$ cat src/rtl/e1_pkg.sv
// ---------------------------------------------------------------------------
// e1_pkg
// Shared constants and types for the E1 receive framer.
//   E1_FAS            : frame alignment signal, TS0 bits 2..8 of even frames
//   E1_TS_PER_FRAME   : time slots per frame
//   E1_BITS_PER_FRAME : bits per frame
//   E1_POS_TS0_END    : double-frame position of the last bit of TS0
//   e1_sync_state_t   : alignment state machine states
// ---------------------------------------------------------------------------
package e1_pkg;

    localparam logic [6:0] E1_FAS            = 7'b0011011;
    localparam int         E1_TS_PER_FRAME   = 32;
    localparam int         E1_BITS_PER_FRAME = 256;
    localparam logic [8:0] E1_POS_TS0_END    = 9'd7;

    typedef enum logic [1:0] {
        HUNT     = 2'd0,
        FAS_SEEN = 2'd1,
        CONFIRM  = 2'd2,
        SYNC     = 2'd3
    } e1_sync_state_t;

endpackage

$ cat src/rtl/e1_deser8.sv
// ---------------------------------------------------------------------------
// e1_deser8
// Serial-to-octet shift register plus double-frame bit position counter.
// Ports:
//   clk, rst    : clock, synchronous active-high reset
//   i_bit_en    : qualifies i_bit_in
//   i_bit_in    : serial data, MSB of each octet first
//   i_load      : with i_bit_en, marks the current bit as the end of TS0
//   o_octet     : octet completed by the current bit, {sh[6:0], i_bit_in}
//   o_pos       : double-frame position (0..511) of the current bit
// ---------------------------------------------------------------------------
module e1_deser8
    import e1_pkg::*;
(
    input  logic       clk,
    input  logic       rst,
    input  logic       i_bit_en,
    input  logic       i_bit_in,
    input  logic       i_load,
    output logic [7:0] o_octet,
    output logic [8:0] o_pos
);

    logic [7:0] r_sh;
    logic [8:0] r_pos;

    always_ff @(posedge clk) begin
        if (rst) begin
            r_sh  <= 8'd0;
            r_pos <= 9'd0;
        end else if (i_bit_en) begin
            r_sh <= {r_sh[6:0], i_bit_in};
            // r_pos names the bit being received; a load declares the current
            // bit to be position 7, so the following bit is position 8.
            if (i_load) begin
                r_pos <= E1_POS_TS0_END + 9'd1;
            end else begin
                r_pos <= r_pos + 9'd1;
            end
        end
    end

    assign o_octet = {r_sh[6:0], i_bit_in};
    assign o_pos   = r_pos;

endmodule

$ cat src/rtl/e1_frame_sync.sv
// ---------------------------------------------------------------------------
// e1_frame_sync
// E1 receive frame aligner and deserializer. Hunts for the FAS in TS0,
// verifies it with the NFAS bit of the odd frame and a second FAS, then
// delivers every octet with its time-slot number.
// Optional build macro: E1_SYNC_STATS_EN adds saturating FAS / NFAS error
// counters (fas_err_cnt, nfas_err_cnt) counted while aligned.
// Ports:
//   clk, rst     : clock, synchronous active-high reset
//   bit_en       : qualifies bit_in (continuous or gapped)
//   bit_in       : serial E1 data, bit 1 of each octet first
//   byte_out     : received octet, bit 1 in [7]
//   ts_num       : time slot of byte_out
//   byte_valid   : one-cycle pulse when byte_out/ts_num update
//   frame_start  : byte_valid for time slot 0
//   sync         : frame alignment achieved
//   fas_err_cnt  : FAS mismatches while aligned (E1_SYNC_STATS_EN only)
//   nfas_err_cnt : NFAS bit 2 = 0 events while aligned (E1_SYNC_STATS_EN only)
// ---------------------------------------------------------------------------
module e1_frame_sync
    import e1_pkg::*;
#(
    parameter logic [6:0] FAS_WORD   = E1_FAS,
    parameter int         LOSS_COUNT = 3
) (
    input  logic        clk,
    input  logic        rst,
    input  logic        bit_en,
    input  logic        bit_in,
    output logic [7:0]  byte_out,
    output logic [4:0]  ts_num,
    output logic        byte_valid,
    output logic        frame_start,
    output logic        sync
`ifdef E1_SYNC_STATS_EN
    ,
    output logic [15:0] fas_err_cnt,
    output logic [15:0] nfas_err_cnt
`endif
);

    localparam logic [8:0] POS_FAS  = E1_POS_TS0_END;
    localparam logic [8:0] POS_NFAS = 9'(E1_BITS_PER_FRAME) + E1_POS_TS0_END;
    localparam int         RUN_W    = $clog2(LOSS_COUNT + 1);
    localparam logic [RUN_W-1:0] RUN_LAST = RUN_W'(LOSS_COUNT - 1);

    logic [7:0]       w_octet;
    logic [8:0]       w_pos;
    logic             w_fas_ok;
    logic             w_load;
    logic             w_deliver;
    logic             w_fas_bad;
    logic             w_nfas_bad;
    e1_sync_state_t   w_state_next;
    logic [RUN_W-1:0] w_run_next;

    e1_sync_state_t   r_state;
    logic [RUN_W-1:0] r_run;
    logic [7:0]       r_byte_out;
    logic [4:0]       r_ts_num;
    logic             r_byte_valid;
    logic             r_frame_start;
    logic             r_sync;

    e1_deser8 u_deser (
        .clk      (clk),
        .rst      (rst),
        .i_bit_en (bit_en),
        .i_bit_in (bit_in),
        .i_load   (w_load),
        .o_octet  (w_octet),
        .o_pos    (w_pos)
    );

    // The Si bit (octet [7]) takes no part in alignment.
    assign w_fas_ok = (w_octet[6:0] == FAS_WORD);

    always_comb begin
        w_state_next = r_state;
        w_run_next   = r_run;
        w_load       = 1'b0;
        w_deliver    = 1'b0;
        w_fas_bad    = 1'b0;
        w_nfas_bad   = 1'b0;
        if (bit_en) begin
            case (r_state)
                HUNT: begin
                    if (w_fas_ok) begin
                        w_load       = 1'b1;
                        w_state_next = FAS_SEEN;
                    end
                end
                FAS_SEEN: begin
                    if (w_pos == POS_NFAS) begin
                        w_state_next = w_octet[6] ? CONFIRM : HUNT;
                    end
                end
                CONFIRM: begin
                    if (w_pos == POS_FAS) begin
                        if (w_fas_ok) begin
                            w_state_next = SYNC;
                            w_deliver    = 1'b1;   // TS0 of the confirming frame
                        end else begin
                            w_state_next = HUNT;
                        end
                    end
                end
                SYNC: begin
                    // Every octet end delivers, including the one that loses sync.
                    w_deliver = (w_pos[2:0] == 3'd7);
                    if (w_pos == POS_FAS) begin
                        if (w_fas_ok) begin
                            w_run_next = '0;
                        end else begin
                            w_fas_bad = 1'b1;
                            if (r_run == RUN_LAST) begin
                                w_state_next = HUNT;
                                w_run_next   = '0;
                            end else begin
                                w_run_next = r_run + 1'b1;
                            end
                        end
                    end
                    if ((w_pos == POS_NFAS) && !w_octet[6]) begin
                        w_nfas_bad = 1'b1;
                    end
                end
                default: w_state_next = HUNT;
            endcase
        end
    end

    always_ff @(posedge clk) begin
        if (rst) begin
            r_state       <= HUNT;
            r_run         <= '0;
            r_byte_out    <= 8'd0;
            r_ts_num      <= 5'd0;
            r_byte_valid  <= 1'b0;
            r_frame_start <= 1'b0;
            r_sync        <= 1'b0;
        end else begin
            r_state       <= w_state_next;
            r_run         <= w_run_next;
            r_byte_valid  <= w_deliver;
            r_frame_start <= w_deliver && (w_pos[7:3] == 5'd0);
            r_sync        <= (w_state_next == SYNC);
            if (w_deliver) begin
                r_byte_out <= w_octet;
                r_ts_num   <= w_pos[7:3];
            end
        end
    end

    assign byte_out    = r_byte_out;
    assign ts_num      = r_ts_num;
    assign byte_valid  = r_byte_valid;
    assign frame_start = r_frame_start;
    assign sync        = r_sync;

`ifdef E1_SYNC_STATS_EN
    logic [15:0] r_fas_err_cnt;
    logic [15:0] r_nfas_err_cnt;

    always_ff @(posedge clk) begin
        if (rst) begin
            r_fas_err_cnt  <= 16'd0;
            r_nfas_err_cnt <= 16'd0;
        end else begin
            if (w_fas_bad && (r_fas_err_cnt != 16'hFFFF)) begin
                r_fas_err_cnt <= r_fas_err_cnt + 16'd1;
            end
            if (w_nfas_bad && (r_nfas_err_cnt != 16'hFFFF)) begin
                r_nfas_err_cnt <= r_nfas_err_cnt + 16'd1;
            end
        end
    end

    assign fas_err_cnt  = r_fas_err_cnt;
    assign nfas_err_cnt = r_nfas_err_cnt;
`endif

endmodule

$ cat config.mk
export PLATFORM = ihp-sg13g2
export DESIGN_NAME = e1_frame_sync
export DESIGN_NICKNAME = d
export VERILOG_FILES = /design/src/rtl/e1_pkg.sv /design/src/rtl/e1_deser8.sv /design/src/rtl/e1_frame_sync.sv
export SDC_FILE = /design/constraint.sdc
export NUM_CORES = 1
export LEC_CHECK = 0
export ABC_AREA = 0
export BUFFER_PORTS_ARGS = -buffer_cell sg13g2_buf_4
export CAP_MARGIN = 20
export CORE_ASPECT_RATIO = 1.4
export CORE_UTILIZATION = 58
export CTS_CLUSTER_DIAMETER = 80
export DETAILED_ROUTE_END_ITERATION = 10
export PLACE_DENSITY = 0.91
export SLEW_MARGIN = 40
export SYNTH_ARGS = -nofsm -noshare
export SYNTH_HDL_FRONTEND = slang
export SYNTH_HIERARCHICAL = 1
export SYNTH_SLANG_ARGS = --single-unit
$ cat constraint.sdc
create_clock -name clk -period 1.85 [get_ports clk]
set_clock_uncertainty 0.1 [all_clocks]
set_input_delay 0.0925 -clock clk [delete_from_list [all_inputs] [get_ports clk]]
set_output_delay 0.0925 -clock clk [all_outputs]
set_load 0.1 [all_outputs]
==> summary by stage, run 1 <==
Worst setup path
The start-to-end type of the worst setup path is reg2reg. The critical path capture point type is a flip-flop. Tracing the worst setup path back leads to its startpoint at u_deser/o_pos[4]$_SDFFE_PP0P_.

At the worst endpoint, the required time is 1840 ps. Across all register-to-register paths, the minimum setup slack is 260 ps. The worst setup path is launched from a flip-flop. The highest net fanout along the worst path is 7. The startpoint of the worst register-to-register path is u_deser/o_pos[4]$_SDFFE_PP0P_. The number of cells on the worst reg-to-reg path is 7. The data arrival time at the worst-slack endpoint is 1580 ps.

The endpoint of the worst-slack reg-to-reg timing path is byte_out[2]$_SDFFE_PP0P_. The timing endpoint of the critical path is byte_out[2]$_SDFFE_PP0P_.

Place
The count of buffers added on input and output ports is 19. Routability-driven placement finished with a final weighted congestion of 0.4480. The sum of net half-perimeters after detailed placement is 3.851 mm.

Global routing
The initial antenna violation count is 0. Entering global routing, the biggest net connects 9 pins. The overall routing resource usage is 0.06339.

The final global-route overflow total is 0. The number of global-route vias before repair is 1439. The first global-routing pass estimated 8.438 mm of wire.

Routing
Dividing the detail-routed via count by the number of cells gives 5.431. The length of routed wiring on Metal2 is 2.819 mm. The average wire per standard cell is 18.85 µm. In this run the remaining antenna-violating nets after routing total 0.

In the routed design, unresolved DRC markers number 0. The number of DRC markers after the initial detailed-route iteration is 74. The overall via count from detail_route is 1423. Summed over all layers, the routed wires come to 4.939 mm. The routed design uses 1.912 mm of Metal3 wire. Summed over all nets, wire length on Metal4 after detailed routing comes to 207 µm. The number of iterations in the first detailed-routing pass is 4.

Layout
The area growth from synthesis to layout is 19.41%. The sequential cells in the finished layout cover a total of 1764 µm². The area of combinational cells with multiple inputs is 1397 µm². The proportion of layout cells with a drive suffix above 1 is 0.2252. The number of fill cells in the layout is 246.

The repair_antennas step left the layout with diodes totalling 0. The final layout net count is 264.

Floorplan
The die covers 12440 µm². In this run the core area contains 23 standard-cell rows. The design received a total of 0 well taps at floorplan. The area of the core is 5550 µm². 20 I/O pins were placed. The die is 99.38 µm wide. The starting density of the core is 0.6064. The vertical die dimension is 125.1 µm.

Synthesis
The leading register cell type out of synthesis is sg13g2_dfrbpq_1. The number of warnings reported in the yosys synthesis log is 4. Of the post-synthesis cell area, the dominant cell type holds 0.5240.

The mean cell area of the mapped netlist is 17.53 µm². For this run, the register share of the synthesized area comes to 0.5240. After synthesis the cells add up to 3366 µm².

Summed over all instances, the cell type with the most area after synthesis is sg13g2_dfrbpq_1. The count of distinct cell types in the synthesized netlist is 33. The most frequent cell after synthesis is sg13g2_dfrbpq_1. Sorting the synthesized cells by how often they occur yields 36 x sg13g2_dfrbpq_1, 21 x sg13g2_nand2b_1, 16 x sg13g2_a21oi_1. The synthesized instance count is 192. The synthesized flop and latch total is 36.

After synthesis, the cell types taking the most area are sg13g2_dfrbpq_1 52%, sg13g2_a21oi_2 6.0%, sg13g2_nand2b_1 5.7%.

Timing
After layout, the minimum clock period comes to 1587 ps. The number of hold-slack violations in the final timing report was 0. For the pin with the worst max-slew slack, the measured transition is 293.1 ps. The total negative slack is 0 ps. The number of max-fanout violations in the final report was 0. In the finished design, the share of the clock period the worst path needs comes to 0.8579. For this run, the top clock speed supported by timing is 630.1 MHz.

Setup repair after global routing left no endpoint under its margin. The final count of negative-setup-slack endpoints is 0. Measured against its own limit, the worst slew margin works out to 0.8831.

The number of pins exceeding their max-slew limit in the final report is 0.

Power and ir drop
The overall power is 1.472 mW. Of the total power, the share spent switching nets is 0.1432. The internal portion of the total power is 1.261 mW. The clock group share of total power is 0.243. The sequential power share is 0.725. The analysis attributes to cell leakage a power of 116.9 nW. Of the total power, combinational logic draws 0.031. For this design the ratio of total power to cell area is 366.3 nW/µm².

The maximum vdd ir drop is 3.636 mV. The total net switching power is 0.2108 mW.

Clocking
The clock passes through at most 2 buffers. The tree is rooted in a sg13g2_buf_4. In this run the number of H-tree levels came out at 3. The clock latency of the later-clocked register in the worst-skew pair is 220 ps.

In this run, post-CTS repair resized a total of 0 instances. TritonCTS built the clock tree. In this run, CTS created clock tree buffers numbering 9. The total number of clock tree sinks is 36.

Clock-pin slew was measured on the worst setup and hold paths at 40 ps. The post-CTS setup-driven buffer insertion count is 0.

Status
The flow ran to the end, and the final reports show no timing, DRC or antenna violations.

Hold path
In this run the worst hold path is classified as in2reg.

Job
The reported max-cap violation count is 0.
-- power by group through the flow --
stage / Sequential [mW] / Combinational, mW / Clock, mW
floorplan: 1.08 / 0.0351 / 0
global placement: 1.08 / 0.0414 / 0
detailed placement: 1.08 / 0.0416 / 0
CTS: 1.07 / 0.0447 / 0.367
global route: 1.07 / 0.0524 / 0.400
finish: 1.07 / 0.0461 / 0.358
-- registers in the layout, indices dropped and copies added (netlist names) --
name,flops
u_deser/r_sh,7
byte_valid,1
u_deser/o_pos,9
sync,1
byte_out,8
ts_num,5
r_run,2
frame_start,1
r_state,2
-- timing repair --
| action | in CTS | in global routing |
|---|---|---|
| hold buffers | 2 | 0 |
| endpoints found under the hold margin | 6 | 0 |
| endpoints found under the setup margin | 0 | 0 |
-- cell families (layout without fill, tap and decap cells) --
group           Yosys count  after routing  synth area share
mux                       3              3           0.01617
simple gates             88             88            0.2485
buf+inv                  19             55           0.05661
other cells               2             36          0.004313
xor+xnor                  3              3           0.01294
compound gates           41             41            0.1374
flops                    36             36            0.5240
-- metal layers --
layer | vias to the layer above | part of all wire | track usage
Metal5 | - | 0 | 0
Metal1 | 776 | - | -
Metal4 | 0 | 0.042 | 0.001536
Metal3 | 34 | 0.39 | 0.09246
Metal2 | 613 | 0.57 | 0.1671
-- placed cells by master (no fill, tap or decap), drive strengths merged --
cell and instances:
a21o 1, a21oi 30, a221oi 1, a22oi 3, and2 6, and3 1
and4 1, buf 40, dfrbpq 36, dlygate4sd3 2, inv 13, mux2 3
nand2 25, nand2b 21, nand3 6, nand3b 2, nand4 1, nor2 13
nor2b 1, nor3 5, nor4 2, o21ai 6, or2 1, or3 2
or4 1, tiehi 36, xnor2 1, xor2 2
-- through the flow --
step                worst slack (ps)  utilization  area (µm²)  hold slack, ps  std cells
floorplan                      471.8            -        3612           99.96        226
global placement               309.1       0.6907        3834           167.4        247
detailed placement             286.2       0.6907        3834           166.0        247
CTS                            270.9       0.7241        4019           27.03        262
global route                   152.7       0.7241        4019           31.48        262
finish                         263.0       0.7241        4019           30.34        262
-- worst min path at each step --
| stage | to | cells after the start | slack [ps] | start |
|---|---|---|---|---|
| CTS | sync$_SDFF_PP0_ | 3 | 30 | bit_en |
| finish | sync$_SDFF_PP0_ | 3 | 30 | bit_en |
| floorplan | u_deser/r_sh[0]$_SDFFE_PP0P_ | 2 | 100 | bit_in |
| global placement | byte_out[0]$_SDFFE_PP0P_ | 3 | 170 | bit_in |
| detailed placement | r_state[0]$_SDFF_PP0_ | 2 | 170 | rst |
| global route | r_state[1]$_SDFF_PP0_ | 4 | 30 | bit_en |
-- critical path, stage by stage (launching register included) --
cell and delay (ps):
sg13g2_dfrbpq_1 230, sg13g2_or4_1 260, sg13g2_nor4_2 170, sg13g2_nand3_1 140, sg13g2_a21oi_2 170, sg13g2_buf_1 230
sg13g2_nand2_2 90, sg13g2_a21oi_2 60
-- layout make-up --
cell class,count,area share
Sequential cell,36,0.4388
Multi-Input combinational cell,135,0.3476
Tie cell,36,0.06501
Clock buffer,9,0.03251
Timing Repair Buffer,33,0.09842
Inverter,9,0.01219
Clock inverter,4,0.005418
No activity file was read; power rests on OpenSTA's default activity.
==> inputs of run 2 (changes only) <==
--- a/config.mk
+++ b/config.mk
@@ -9,10 +9,10 @@
 export BUFFER_PORTS_ARGS = -buffer_cell sg13g2_buf_4
 export CAP_MARGIN = 20
 export CORE_ASPECT_RATIO = 1.4
-export CORE_UTILIZATION = 58
+export CORE_UTILIZATION = 29
 export CTS_CLUSTER_DIAMETER = 80
 export DETAILED_ROUTE_END_ITERATION = 10
-export PLACE_DENSITY = 0.91
+export PLACE_DENSITY = 0.55
 export SLEW_MARGIN = 40
 export SYNTH_ARGS = -nofsm -noshare
 export SYNTH_HDL_FRONTEND = slang
==> run 2 against run 1 <==
Effect of this change: sequential share of layout area rose by 0.079 points; power increased by 0.61%; global-route usage decreased by 2.5 points; clock power grew 3%; cell count down 0.38%; critical endpoint is now u_deser/o_pos[7]$_SDFFE_PP0P_; largest cell class unchanged; largest power group unchanged.
==> summary by stage, run 2 (synthesized netlist as in run 1, its figures left out) <==
Status
The run finished with clean final reports.

Worst setup path
The highest net fanout along the worst path came to 8 (+1). The gate family responsible for the most delay along the worst path is simple AND/OR/NAND/NOR gates. The slack of the worst reg-to-reg path is 260 ps (about the same).

In this run the worst setup path begins at bit_in. The worst reg2reg path depth came to 7 (unchanged). The delay of the slowest cell on the worst path came to 350 ps (+90 ps). The timing endpoint of the critical path is u_deser/o_pos[7]$_SDFFE_PP0P_.

The critical path depth came to 9 (+2). The critical path capture point type is a flip-flop. The count of buffering cells on the critical path with inverters included is 2 (+1). The data arrival time at the worst-slack endpoint was 1630 ps (+50 ps). The start-to-end type of the worst setup path is in2reg. The signal on the critical path passes through dlygate4sd3_1, buf_4, nand3b_1, nor4_2, nand3_1, nor2_1, a21o_1, nor2_1, mux2_1.

The worst path required time is 1860 ps (+20 ps). The startpoint of the worst register-to-register path is u_deser/o_pos[4]$_SDFFE_PP0P_. The slowest cell on the critical path is sg13g2_dlygate4sd3_1. The cell that appears most often on the critical path is sg13g2_nor2_1. The endpoint of the worst-slack reg-to-reg timing path is ts_num[0]$_SDFFE_PP0P_. The worst setup path is launched from an input pin.

Layout
The final layout net count came to 263 (-0.38%). The total inserted antenna cells is 0 (unchanged). The proportion of layout cells with a drive suffix above 1 is 0.2261 (+0.0008628).

The growth of design area from synthesis to finish is 19.19%. In the layout the commonest cells are 36 x sg13g2_dfrbpq_1, 36 x sg13g2_tiehi, 28 x sg13g2_buf_4. The number of flip-flops under the largest register name is 9 (unchanged).

Clocking
The clock-pin slew on the worst setup and hold paths is 40 ps (about the same). The level count of the clock H-tree was 3 (unchanged). The number of CTS-inserted buffers is 9 (unchanged). The post-CTS setup-driven buffer insertion count came to 0 (unchanged).

Clock tree synthesis selected as its root buffer the cell sg13g2_buf_4. The buffer levels on the longest clock path came to 2 (unchanged). The clock latency of the later-clocked register in the worst-skew pair was 230 ps (about the same). The CTS tree is done. The number of gates resized after cts was 0 (unchanged).

The post-cts hold buffer count is 2 (unchanged). The total number of clock tree sinks came to 36 (unchanged).

Timing
The worst hold margin was 40.44 ps (+10.10 ps). The number of pins exceeding their max-slew limit in the final report is 0 (unchanged). The pin slew with the least headroom to its limit was 267.9 ps (-25.21 ps). The clock period minus final worst setup slack is 1615 ps (+28.17 ps).

The total negative slack was 0 ps (unchanged). The final count of negative-setup-slack endpoints is 0 (unchanged). Setup repair after global routing left no endpoint under its margin. The top achievable clock speed is 619.1 MHz (-1.7%). The number of hold-slack violations in the final timing report is 0 (unchanged).

The share of the clock period used by the worst path after layout is 0.8731 (+0.01523). The relative slew slack is 0.8931 (+0.01006). The number of max-fanout violations in the final report is 0 (unchanged).

Global routing
The initial antenna violation count is 0 (unchanged). The overall routing resource usage is 0.03793 (-0.02546). The wire length of the first global-routing pass is 8.460 mm (+0.26%).

The final global-route overflow total is 0 (unchanged). The number of global-route vias before repair is 1471 (+2.2%). The largest net degree at the start of global routing is 9 (unchanged).

Routing
The count of unresolved DRC violations after routing came to 0 (unchanged). The overall via count from detail_route is 1394 (-2.0%). The average wire per standard cell is 19.36 µm (+2.7%).

The overall routed net length came to 5.054 mm (+2.3%). The remaining number of nets flagged by the antenna check after routing came to 0 (unchanged). The number of iterations in the first detailed-routing pass came to 4 (unchanged).

The number of DRC markers after the initial detailed-route iteration is 39 (-47%). The via count normalized by instance count is 5.341 (-1.7%).

Place
The routability-driven placement congestion ratio is 0.4446 (-0.76%). The count of port buffers added during placement is 19 (unchanged). The sum of net half-perimeters after detailed placement came to 3.798 mm (-1.4%).

Job
The reported max-cap violation count is 0 (unchanged).

Floorplan
The area of the core came to 11320 µm² (+100%). The number of well-tap cells placed came to 0 (unchanged). The vertical die dimension was 162.5 µm (+30%). The overall die width is 126.1 µm (+27%). The die outline area came to 20480 µm² (+65%).

The starting density of the core is 0.2974 (-0.3090). The number of rows created at floorplan came to 33 (+43%). The I/O pin count is 20 (unchanged).

Power and ir drop
The leakage power is 467.7 nW (+300%). The maximum vdd ir drop is 1.739 mV (-52%). The power density over the cells was 369.2 nW/µm² (+0.79%).

Hold path
The tightest min-delay check is of the in2reg type.
-- run 2: worst min-delay path by stage --
stage / start / endpoint / slack, ps / depth (start not counted)
finish: bit_en / r_state[1]$_SDFF_PP0_ / 40 / 3
global route: bit_en / r_state[1]$_SDFF_PP0_ / 40 / 3
CTS: bit_en / r_state[1]$_SDFF_PP0_ / 30 / 3
detailed placement: rst / u_deser/r_sh[4]$_SDFFE_PP0P_ / 160 / 2
global placement: rst / u_deser/r_sh[4]$_SDFFE_PP0P_ / 160 / 2
floorplan: bit_in / u_deser/r_sh[0]$_SDFFE_PP0P_ / 100 / 2
-- run 2: power by group --
part / internal [mW] / switching, mW
Sequential: 1.06 / 0.00655
Clock: 0.184 / 0.184
Combinational: 0.0159 / 0.0297
-- run 2: per-layer routing --
layer	part of all wire	vias up	routed length (µm)	GRT usage
Metal5	0	-	0	0
Metal4	0.012	0	59	0
Metal3	0.43	11	2154	0.05836
Metal2	0.56	614	2840	0.09801
Metal1	-	769	-	-
-- run 2: per-stage QoR --
| stage | util | std cells | instance area, µm² | setup WS [ps] | power (mW) |
|---|---|---|---|---|---|
| floorplan | - | 226 | 3612 | 471.8 | 1.113 |
| global placement | 0.3381 | 246 | 3827 | 295.4 | 1.122 |
| detailed placement | 0.3381 | 246 | 3827 | 256.9 | 1.122 |
| CTS | 0.3545 | 261 | 4012 | 242.5 | 1.498 |
| global route | 0.3545 | 261 | 4012 | 95.13 | 1.539 |
| finish | 0.3545 | 261 | 4012 | 234.8 | 1.481 |
-- run 2: final cells by class --
| type | count | area [µm²] |
|---|---|---|
| Fill cell | 756 | 7305 |
| Sequential cell | 36 | 1764 |
| Multi-Input combinational cell | 135 | 1397 |
| Timing Repair Buffer | 32 | 388.3 |
| Tie cell | 36 | 261.3 |
| Clock buffer | 9 | 130.6 |
| Inverter | 9 | 48.99 |
| Clock inverter | 4 | 21.77 |
-- run 2: tightest hold or removal path, cell delays in order --
cell	delay, ps
sg13g2_buf_4	80
sg13g2_o21ai_1	130
sg13g2_nor2_1	40
